$ cat src/rtl/dual_issue_scheduler.sv
// rtl/dual_issue_scheduler.sv - two-slot issue sequencer: slot order, split issue, load-use stall; counters under SCHED_PERF_CNT_EN
`ifndef INST_WIDTH
`define INST_WIDTH 32
`endif
`ifndef NUM_REGISTERS_LOG2
`define NUM_REGISTERS_LOG2 5
`endif
`ifndef REG_RS
`define REG_RS 25:21
`endif
`ifndef REG_RT
`define REG_RT 20:16
`endif
`ifndef NUM_PIPE_MASKS
`define NUM_PIPE_MASKS 5
`endif
`ifndef PIPE_REG_PC
`define PIPE_REG_PC 5'b00001
`endif
`ifndef PIPE_REG_IF_ID
`define PIPE_REG_IF_ID 5'b00010
`endif
`ifndef PIPE_REG_ID_EX
`define PIPE_REG_ID_EX 5'b00100
`endif

module dual_issue_scheduler #(
   parameter int MAX_LOAD_WAIT = 15
) (
   input  logic                            clk,
   input  logic                            reset,
   input  logic [`INST_WIDTH-1:0]          instruction0,
   input  logic [`INST_WIDTH-1:0]          instruction1,
   input  logic                            pair_valid,
   input  logic                            split_req,
   input  logic                            load_valid,
   input  logic [`NUM_REGISTERS_LOG2-1:0]  load_rt,
   input  logic                            mem_ready,
   output logic                            issue0,
   output logic                            issue1,
   output logic                            first,
   output logic [`NUM_PIPE_MASKS-1:0]      stall_mask,
   output logic [`NUM_PIPE_MASKS-1:0]      flush0,
   output logic [`NUM_PIPE_MASKS-1:0]      flush1,
   output logic                            busy,
   output logic                            load_timeout,
   output logic [15:0]                     split_count,
   output logic [15:0]                     wait_count
);

   typedef enum logic [1:0] {RUN, SPLIT, LOAD_WAIT} state_t;

   state_t     state_q, state_d;
   logic       first_q, first_d;
   logic [7:0] wait_cnt_q, wait_cnt_d;
   logic       load_timeout_q, load_timeout_d;
   logic       split_enter;
   logic       load_hit;
   logic [`NUM_REGISTERS_LOG2-1:0] rs0, rt0, rs1, rt1;

   // Only the register fields are consumed; the rest of each word is ignored here.
   logic unused_inst_bits;
   assign unused_inst_bits = ^{instruction0, instruction1};

   // Decode source fields and detect a load-use hazard against either slot; r0 never hits.
   always_comb begin
      rs0 = instruction0[`REG_RS];
      rt0 = instruction0[`REG_RT];
      rs1 = instruction1[`REG_RS];
      rt1 = instruction1[`REG_RT];
      load_hit = load_valid && (load_rt != '0) &&
                 ((rs0 == load_rt) || (rt0 == load_rt) || (rs1 == load_rt) || (rt1 == load_rt));
   end

   // Next-state and issue/stall/flush decisions; reset forces every decision output quiet.
   always_comb begin
      state_d        = state_q;
      first_d        = first_q;
      wait_cnt_d     = wait_cnt_q;
      load_timeout_d = load_timeout_q;
      issue0         = 1'b0;
      issue1         = 1'b0;
      stall_mask     = '0;
      flush0         = '0;
      flush1         = '0;
      split_enter    = 1'b0;
      case (state_q)
         RUN: begin
            if (pair_valid) begin
               if (load_hit) begin
                  stall_mask = `PIPE_REG_PC | `PIPE_REG_IF_ID;
                  flush0     = `PIPE_REG_ID_EX;
                  flush1     = `PIPE_REG_ID_EX;
                  if (!mem_ready) begin
                     wait_cnt_d = '0;
                     state_d    = LOAD_WAIT;
                  end
               end else if (split_req) begin
                  stall_mask = `PIPE_REG_PC;
                  if (first_q) begin
                     issue0 = 1'b1;
                     flush1 = `PIPE_REG_ID_EX;
                  end else begin
                     issue1 = 1'b1;
                     flush0 = `PIPE_REG_ID_EX;
                  end
                  split_enter = 1'b1;
                  state_d     = SPLIT;
               end else begin
                  issue0 = 1'b1;
                  issue1 = 1'b1;
               end
            end
         end
         SPLIT: begin
            // Younger slot goes now; the older one already left, so its IF/ID copy is cleared.
            if (first_q) begin
               issue1 = 1'b1;
               flush0 = `PIPE_REG_IF_ID;
            end else begin
               issue0 = 1'b1;
               flush1 = `PIPE_REG_IF_ID;
            end
            first_d = ~first_q;
            state_d = RUN;
         end
         LOAD_WAIT: begin
            stall_mask = `PIPE_REG_PC | `PIPE_REG_IF_ID;
            flush0     = `PIPE_REG_ID_EX;
            flush1     = `PIPE_REG_ID_EX;
            wait_cnt_d = wait_cnt_q + 8'd1;
            if (mem_ready) begin
               state_d = RUN;
            end else if (wait_cnt_d == 8'(MAX_LOAD_WAIT)) begin
               load_timeout_d = 1'b1;
               state_d        = RUN;
            end
         end
         default: state_d = RUN;
      endcase
      busy = (state_q != RUN);
      if (reset) begin
         issue0      = 1'b0;
         issue1      = 1'b0;
         stall_mask  = '0;
         flush0      = '0;
         flush1      = '0;
         busy        = 1'b0;
         split_enter = 1'b0;
      end
   end

   // Control state registers.
   always_ff @(posedge clk) begin
      if (reset) begin
         state_q        <= RUN;
         first_q        <= 1'b1;
         wait_cnt_q     <= '0;
         load_timeout_q <= 1'b0;
      end else begin
         state_q        <= state_d;
         first_q        <= first_d;
         wait_cnt_q     <= wait_cnt_d;
         load_timeout_q <= load_timeout_d;
      end
   end

   assign first        = first_q;
   assign load_timeout = load_timeout_q;

`ifdef SCHED_PERF_CNT_EN
   logic [15:0] split_count_q, split_count_d;
   logic [15:0] wait_count_q, wait_count_d;

   // Saturating performance counters: split entries and IF/ID-held cycles.
   always_comb begin
      split_count_d = split_count_q;
      wait_count_d  = wait_count_q;
      if (split_enter && (split_count_q != 16'hFFFF))
         split_count_d = split_count_q + 16'd1;
      if (((stall_mask & `PIPE_REG_IF_ID) != '0) && (wait_count_q != 16'hFFFF))
         wait_count_d = wait_count_q + 16'd1;
   end

   // Counter registers.
   always_ff @(posedge clk) begin
      if (reset) begin
         split_count_q <= '0;
         wait_count_q  <= '0;
      end else begin
         split_count_q <= split_count_d;
         wait_count_q  <= wait_count_d;
      end
   end

   assign split_count = split_count_q;
   assign wait_count  = wait_count_q;
`else
   logic unused_split_enter;
   assign unused_split_enter = split_enter;
   assign split_count = 16'd0;
   assign wait_count  = 16'd0;
`endif

endmodule

$ cat config.mk
export PLATFORM = ihp-sg13g2
export DESIGN_NAME = dual_issue_scheduler
export DESIGN_NICKNAME = d
export VERILOG_FILES = /design/src/rtl/dual_issue_scheduler.sv
export SDC_FILE = /design/constraint.sdc
export NUM_CORES = 1
export LEC_CHECK = 0
export CORE_UTILIZATION = 40
export DETAILED_ROUTE_END_ITERATION = 12
export DONT_BUFFER_PORTS = 1
export RECOVER_POWER = 50
export SKIP_CTS_REPAIR_TIMING = 1
export SYNTH_ARGS = -nofsm -noshare
export SYNTH_HDL_FRONTEND = slang
export SYNTH_SLANG_ARGS = --single-unit
$ cat constraint.sdc
create_clock -name clk -period 1.3 [get_ports clk]
set_input_delay 0.325 -clock clk [delete_from_list [all_inputs] [get_ports clk]]
set_output_delay 0.325 -clock clk [all_outputs]
set_load 0.005 [all_outputs]
[Word level (Yosys, flattened, before mapping)]
Index checks and enable logic that the tools add are counted.
Cells by class
  add/subtract/negate cells: 1
  equality and inequality tests: 13
  mux-type cells: 43
  bitwise logic cells: 2
  reductions and logical operators: 12
Operators by type and width (count)
  $mux W3: 8
  $mux W8: 3
  $eq A5 B5 Y1: 4
  $mux W2: 10
  $pmux W3 S3: 2
  $pmux W8 S2: 1
  $mux W5: 3
  $mux W1: 12
  $ne A3 B3 Y1 const B: 3
  $add A8 B1 Y8 const B: 1
  $eq A8 B4 Y1 const B: 1
  $pmux W2 S2: 2
  $reduce_and A4 Y1: 2
  $ne A2 B2 Y1 const B: 3
  $reduce_bool A5 Y1: 1
  $pmux W1 S2: 2
  $reduce_bool A2 Y1: 2
  $logic_or A1 B1 Y1: 3
  $reduce_and A3 Y1: 1
  $eq A2 B1 Y1 const B: 1
  $eq A2 B2 Y1 const B: 1
  $logic_and A1 B1 Y1: 2
  $logic_not A2 Y1: 1
  $not A1 Y1: 2
Storage, ports and cells
  bits in registers: 12
  input port bits: 75
  output and inout port bits: 52
  logic and storage cells: 75

[Logic depth before layout (Yosys ltp)]
Gate-level depths: netlist of the first run.
  word-level depth: 9
  depth in mapped cells: 6

[Least setup slack after synthesis of the first run]
No wires, ideal clock.
  kind: input to output
  start point: input load_rt[0]
  end point: output issue0
  data arrival time: 0.978 ns
  required time: 0.975 ns
  slack: -0.003 ns
  stages: 6
  buffers on the path: 1
  path through: xor2_1 > nor3_1 > a22oi_1 > a21o_1 > buf_4 > a21o_1
Between the ends
  word-level cells in the longest chain between the ends: 9
  elaborated cells on any way between the ends: 14
  those cells by class: 4 x eq/ne; 4 x mux; 6 x reduce/logical
RTL lines
  start: declaration: line 37  | input logic [`NUM_REGISTERS_LOG2-1:0] load_rt,
  $eq A5 B5 Y1: line 72  | ((rs0 == load_rt) || (rt0 == load_rt) || (rs1 == load_rt) || (rt1 == load_rt));
  $logic_or A1 B1 Y1 (3 in a row): line 72
  $logic_and A1 B1 Y1 *: line 71  | load_hit = load_valid && (load_rt != '0) &&
  $mux W1 *: line 90  | if (load_hit) begin
  $mux W1 *: line 89  | if (pair_valid) begin
  $pmux W1 S2 *: line 87  | case (state_q)
  $mux W1 *: line 142  | if (reset) begin
  end: declaration: line 39  | output logic issue0,
Mark *: on every way between the ends. The rest lies on a longest branch, timed or not.

[Final worst setup path of the first run]
Same ends and word-level chain as after synthesis.

==> results of run 1 <==
logic make-up (layout without fill, tap and decap cells):
group,count (synthesis),count (layout),share of synthesized area (%)
buffers and inverters,48,11,17.32
and+or+nand+nor,59,59,26.76
AOI/OAI and AO/OA,23,23,10.97
other,2,53,0.6861
DFF,12,12,27.79
xor gates and xnor gates,24,24,16.47
sequential cells by signal, indices dropped and copies added, names as in the netlist:
name          flops
state_q           2
load_timeout      1
first             1
wait_cnt_q        8
per-layer routing:
metal,vias to the layer above,share of wire [%],global-route usage (%)
Metal1,503,-,-
Metal4,0,0.089,0
Metal2,370,58,12.96
Metal5,-,0,0
Metal3,2,42,8.078
metrics by stage:
| step | power [mW] | setup WS (ns) | hold WS (ns) | cells | utilization [%] |
|---|---|---|---|---|---|
| 2_1_floorplan | 0.6224 | -0.002713 | 0.2693 | 219 | - |
| 3_3_place_gp | 0.6030 | -0.02026 | 0.3040 | 178 | 44.19 |
| 3_5_place_dp | 0.6061 | -0.03844 | 0.3170 | 178 | 44.19 |
| 4_1_cts | 0.7616 | -0.03931 | 0.2116 | 181 | 45.07 |
| 5_1_grt | 0.8039 | -0.08695 | 0.2143 | 182 | 45.78 |
| 6_report | 0.7685 | -0.02220 | 0.2061 | 182 | 45.78 |
final cells by class:
class	instances	area (um2)
Clock buffer	3	43.55
Tie cell	53	384.7
Sequential cell	12	587.9
Multi-Input combinational cell	106	1174
Fill cell	318	2656
Timing Repair Buffer	5	36.29
Inverter	3	16.33
placed cells by master (no fill, tap or decap):
master and n:
a21o_1 3, a21o_2 1, a21oi_1 8, a21oi_2 1, a22oi_1 2, and2_1 2, and3_1 1, buf_1 5
buf_4 3, dfrbpq_1 12, inv_1 3, nand2_1 6, nand2b_1 5, nand3_1 2, nand3b_1 5, nand4_1 1
nor2_1 11, nor2b_1 3, nor2b_2 1, nor3_1 7, nor3_2 4, nor4_1 3, o21ai_1 8, or2_1 2
or3_1 4, or4_1 2, tiehi 12, tielo 41, xnor2_1 1, xor2_1 23
how the worst max path moves through the flow:
stage | end | cells after the start | startpoint | slack (ns)
finish | issue0 | 5 | load_rt[0] | -0.02
global route | issue0 | 5 | load_rt[2] | -0.09
CTS | stall_mask[1] | 5 | load_rt[1] | -0.04
detailed placement | stall_mask[1] | 5 | load_rt[1] | -0.04
global placement | stall_mask[1] | 5 | load_rt[1] | -0.02
floorplan | issue0 | 6 | load_rt[1] | -0.003
where the power goes:
part | switching, mW | internal [mW]
Sequential | 0.00465 | 0.502
Clock | 0.0709 | 0.0848
Combinational | 0.0605 | 0.0459
==> flow_summary.json, run 1 <==
{
  "fin_area_um2": 2243,
  "wl_metal4_um": 4,
  "overflow": 0,
  "syn_area_per_cell_um2": 12.59,
  "cts_made_buffers": 3,
  "finalSetupTns_ns": -0.04031,
  "cts_tree": "built",
  "vias_per_cell": 4.808,
  "io_pins": 127,
  "final_max_slew_viol_count": 0,
  "grt_max_degree": 22,
  "die_area_um2": 11600,
  "arrival_ns": 1.00,
  "ys_top_cells_by_count": "43 x buf_1, 23 x xor2_1, 12 x dfrbpq_1",
  "die_y_um": 107.7,
  "r2r-start": "state_q[0]",
  "taps": 0,
  "netlist.area_leader.share_pct": 27.79,
  "fin_crit_ns": 1.322,
  "ys_seq_elements": 12,
  "core_um2": 4899,
  "placed_cell_area_um2": 2165,
  "cp_max_fo": 7,
  "holdPathStages": 1,
  "fmax_mhz": 756.3,
  "finalHoldViolCount": 0,
  "area_growth_pct": 6.004,
  "peakVddDrop_mv": 2.361,
  "synth_area_leaders": "dfrbpq_1 28%, xor2_1 16%, buf_1 15%",
  "route.metal3.wl_um": 1885,
  "clk_latency_ns": 0.17,
  "cts_root_buffer": "buf_4",
  "fp.dieW_um": 107.7,
  "path_clk_slew_ns": 0.04,
  "worst-r2r-cell-count": 5,
  "wl_per_cell_um": 24.59,
  "required_ns": 0.98,
  "netlist_area_um2": 2116,
  "post-synth-top-count-cell": "buf_1",
  "min_from": "reset",
  "rows": 18,
  "finalSetupViolCount": 2,
  "p_leak_nw": 167.4,
  "crit_path_cell_trace": "xor2_1 > nor3_1 > a22oi_1 > a21o_2 > a21o_1",
  "r2r-end": "wait_cnt_q[7]",
  "grt_setup_unrepaired": "yes",
  "status": "finished, violations left",
  "htreeDepth": 1,
  "wl_metal2_um": 2586,
  "num-nets-final": 259,
  "grt_pass1_wl_um": 6436,
  "cp_top_family": "compound AO/OA/AOI/OAI gates",
  "seq_area_frac_synth_pct": 27.79,
  "dr.pass1.iters": 4,
  "antenna_found_initial": 0,
  "vias": 875,
  "crit_path_max_incr_delay_ns": 0.20,
  "drv_fanout": 0,
  "drv_cap": 0,
  "cp_slowest_cell": "a21o_2",
  "grt_pass1_vias": 930,
  "routed_wl_um": 4475,
  "yosys.area.top_type": "dfrbpq_1",
  "ys.flop_type": "dfrbpq_1",
  "start_util_pct": 43.19,
  "violations": "negative setup slack",
  "clock_path_buffers": 2,
  "startpoint_type": "input port",
  "cp_num_buf_inv": 0,
  "globalplace.congestion": 0.5504,
  "yosysWarningCount": 1,
  "fin_crit_sh_pct": 101.7,
  "synth.distinct_cells": 29,
  "synth_cells": 168,
  "hold_end": "state_q[1]",
  "crit_type": "in -> out",
  "layout_setup_ws_ns": -0.02220,
  "drt_iter0_drc": 19,
  "r2r_slack_ns": 0.20,
  "antennaDiodeCount": 0,
  "end_kind": "output port",
  "grtUsageTotal_pct": 5.114,
  "dp_hpwl_um": 3800,
  "ant_nets": 0,
  "drive_gt1_share_pct": 5.495,
  "portBuffers": 0,
  "timing.slew.headroom_pct": 90.37,
  "skew_ns": 0.003818,
  "drc": 0,
  "clock_sinks": 12,
  "p_per_area_nw_per_um2": 342.7,
  "tightestPinTransition_ns": 0.2415,
  "hold_path_class": "in -> reg"
}
Power figures use the tool's default switching activity.
==> run 2: changes to the inputs <==
--- a/config.mk
+++ b/config.mk
@@ -8,6 +8,7 @@
 export CORE_UTILIZATION = 40
 export DETAILED_ROUTE_END_ITERATION = 12
 export DONT_BUFFER_PORTS = 1
+export GPL_TIMING_DRIVEN = 0
 export RECOVER_POWER = 50
 export SKIP_CTS_REPAIR_TIMING = 1
 export SYNTH_ARGS = -nofsm -noshare
==> constraint.sdc (replaced) <==
create_clock -name clk -period 1.6 [get_ports clk]
set_input_delay 0.4 -clock clk [delete_from_list [all_inputs] [get_ports clk]]
set_output_delay 0.4 -clock clk [all_outputs]
set_load 0.005 [all_outputs]
==> flow_summary.json, run 2 (synthesized netlist as in run 1, its figures left out) <==
{
  "skew_ns": 0.001300,
  "power_frac_comb_pct": 16.6,
  "vias": 989,
  "cellInternalPower_mw": 0.5300,
  "power_frac_clock_pct": 19.6,
  "final_max_slew_viol_count": 0,
  "timing.slew.headroom_pct": 88.03,
  "grt_pass1_vias": 1058,
  "num-nets-final": 304,
  "sequentialPowerShare_pct": 63.8,
  "cp_common_cell": "a21o_1",
  "crit_path_max_incr_delay_ns": 0.15,
  "finalHoldViolCount": 0,
  "peakVddDrop_mv": 3.980,
  "regMostFlops": "wait_cnt_q",
  "die_area_um2": 11600,
  "dr.pass1.iters": 4,
  "taps": 0,
  "area_growth_pct": 21.01,
  "clock_sinks": 12,
  "status": "finished, final reports clean",
  "finalSetupViolCount": 0,
  "clock_path_buffers": 2,
  "io_pins": 127,
  "cp_slowest_cell": "a21o_1",
  "arrival_ns": 1.11,
  "htreeDepth": 1,
  "crit_path_cell_trace": "xor2_1 > nor3_1 > a22oi_1 > a21o_1 > buf_4 > a21o_1",
  "cts_made_buffers": 3,
  "cts_root_buffer": "buf_4",
  "antennaDiodeCount": 0,
  "fin_crit_ns": 1.509,
  "drive_gt1_share_pct": 2.643,
  "dp_hpwl_um": 3913,
  "cts_tree": "built",
  "ant_nets": 0,
  "routed_wl_um": 4403,
  "antenna_found_initial": 0,
  "drc": 0,
  "p_per_area_nw_per_um2": 251.8,
  "path_clk_slew_ns": 0.04,
  "vias_per_cell": 4.357,
  "drt_iter0_drc": 38,
  "start_util_pct": 43.19,
  "finalSetupTns_ns": 0,
  "cp_max_fo": 7,
  "hold_path_class": "reg -> reg",
  "layout_commonest_cell": "buf_1",
  "fp.dieW_um": 107.7,
  "rows": 18,
  "crit_type": "in -> out",
  "grtUsageTotal_pct": 5.234,
  "portBuffers": 0,
  "r2r_slack_ns": 0.35,
  "required_ns": 1.20,
  "core_um2": 4899,
  "grt_pass1_wl_um": 6674,
  "power.switching_mw": 0.1145,
  "largest_reg_flops": 8,
  "wl_per_cell_um": 19.40,
  "n_fill_cell": 311,
  "fmax_mhz": 662.8,
  "p_leak_nw": 150.7,
  "clk_latency_ns": 0.17,
  "grt_max_degree": 9,
  "drv_fanout": 0,
  "tightestPinTransition_ns": 0.3000,
  "grt_setup_unrepaired": "no",
  "largest_registers": "wait_cnt_q (8), state_q (2)",
  "drv_cap": 0,
  "overflow": 0,
  "final_cell_mix": "48 x buf_1, 41 x tielo, 23 x xor2_1, 12 x dfrbpq_1, 12 x tiehi",
  "globalplace.congestion": 0.5497,
  "end_kind": "output port",
  "die_y_um": 107.7,
  "startpoint_type": "input port",
  "switching_share_pct": 17.76,
  "fin_util_pct": 52.26,
  "fin_crit_sh_pct": 94.30
}
[run 2: cell types whose count changed in the layout (fill, tap and decap cells not counted)]
cell / change
buf_1: +43
nor3_1: +3
nor3_2: -3
a21o_1: +1
a21o_2: -1
a21oi_1: +1
a21oi_2: -1
buf_4: +1
buf_8: +1
nor2b_1: +1
nor2b_2: -1
[run 2: critical path: cells and delay by family]
kind / cells / cell delay [ns]
xor+xnor: 1 / 0.09
compound gates: 3 / 0.40
simple gates: 1 / 0.13
buf+inv: 1 / 0.09
[run 2: worst paths after layout]
check	depth (start not counted)	from	to
worst min-delay path	2	load_timeout	load_timeout
worst max-delay path	6	load_rt[2]	issue1
worst min register to register	2	load_timeout	load_timeout
worst max register to register	7	state_q[1]	wait_cnt_q[7]
[run 2: per-layer routing]
| layer | global-route usage (%) | routed length (um) | vias to the layer above |
|---|---|---|---|
| Metal5 | 0 | 0 | - |
| Metal4 | 0 | 0 | 0 |
| Metal3 | 8.659 | 1943 | 0 |
| Metal1 | - | - | 593 |
| Metal2 | 12.75 | 2460 | 396 |
[run 2: cell type report]
type	instances	area (um2)	share of cell area (%)
tie	53	384.7	15.02
buffer	45	350.2	13.68
sequential	12	587.9	22.96
inverter	3	16.33	0.6378
multi-input combinational	106	1141	44.58
timing repair buffer	5	36.29	1.417
clock buffer	3	43.55	1.701
[run 2: through the flow]
stage	setup slack (ns)	hold WS (ns)	cells	total power, mW	cell area [um2]
after floorplan	0.1465	0.2693	219	0.5057	2486
after global placement	0.05676	0.3062	219	0.5157	2486
after detailed placement	0.05396	0.3150	222	0.5170	2508
after CTS	0.05076	0.3148	225	0.6443	2551
after global routing	0.005791	0.3121	227	0.6780	2560
final	0.09116	0.3172	227	0.6447	2560
[run 2: power groups by stage]
stage               Clock (mW)  Sequential (mW)  Combinational [mW]
floorplan                    0            0.415              0.0906
global placement             0            0.416              0.0994
detailed placement           0            0.416               0.101
CTS                      0.132            0.411               0.101
global route             0.143            0.411               0.124
finish                   0.126            0.411               0.107
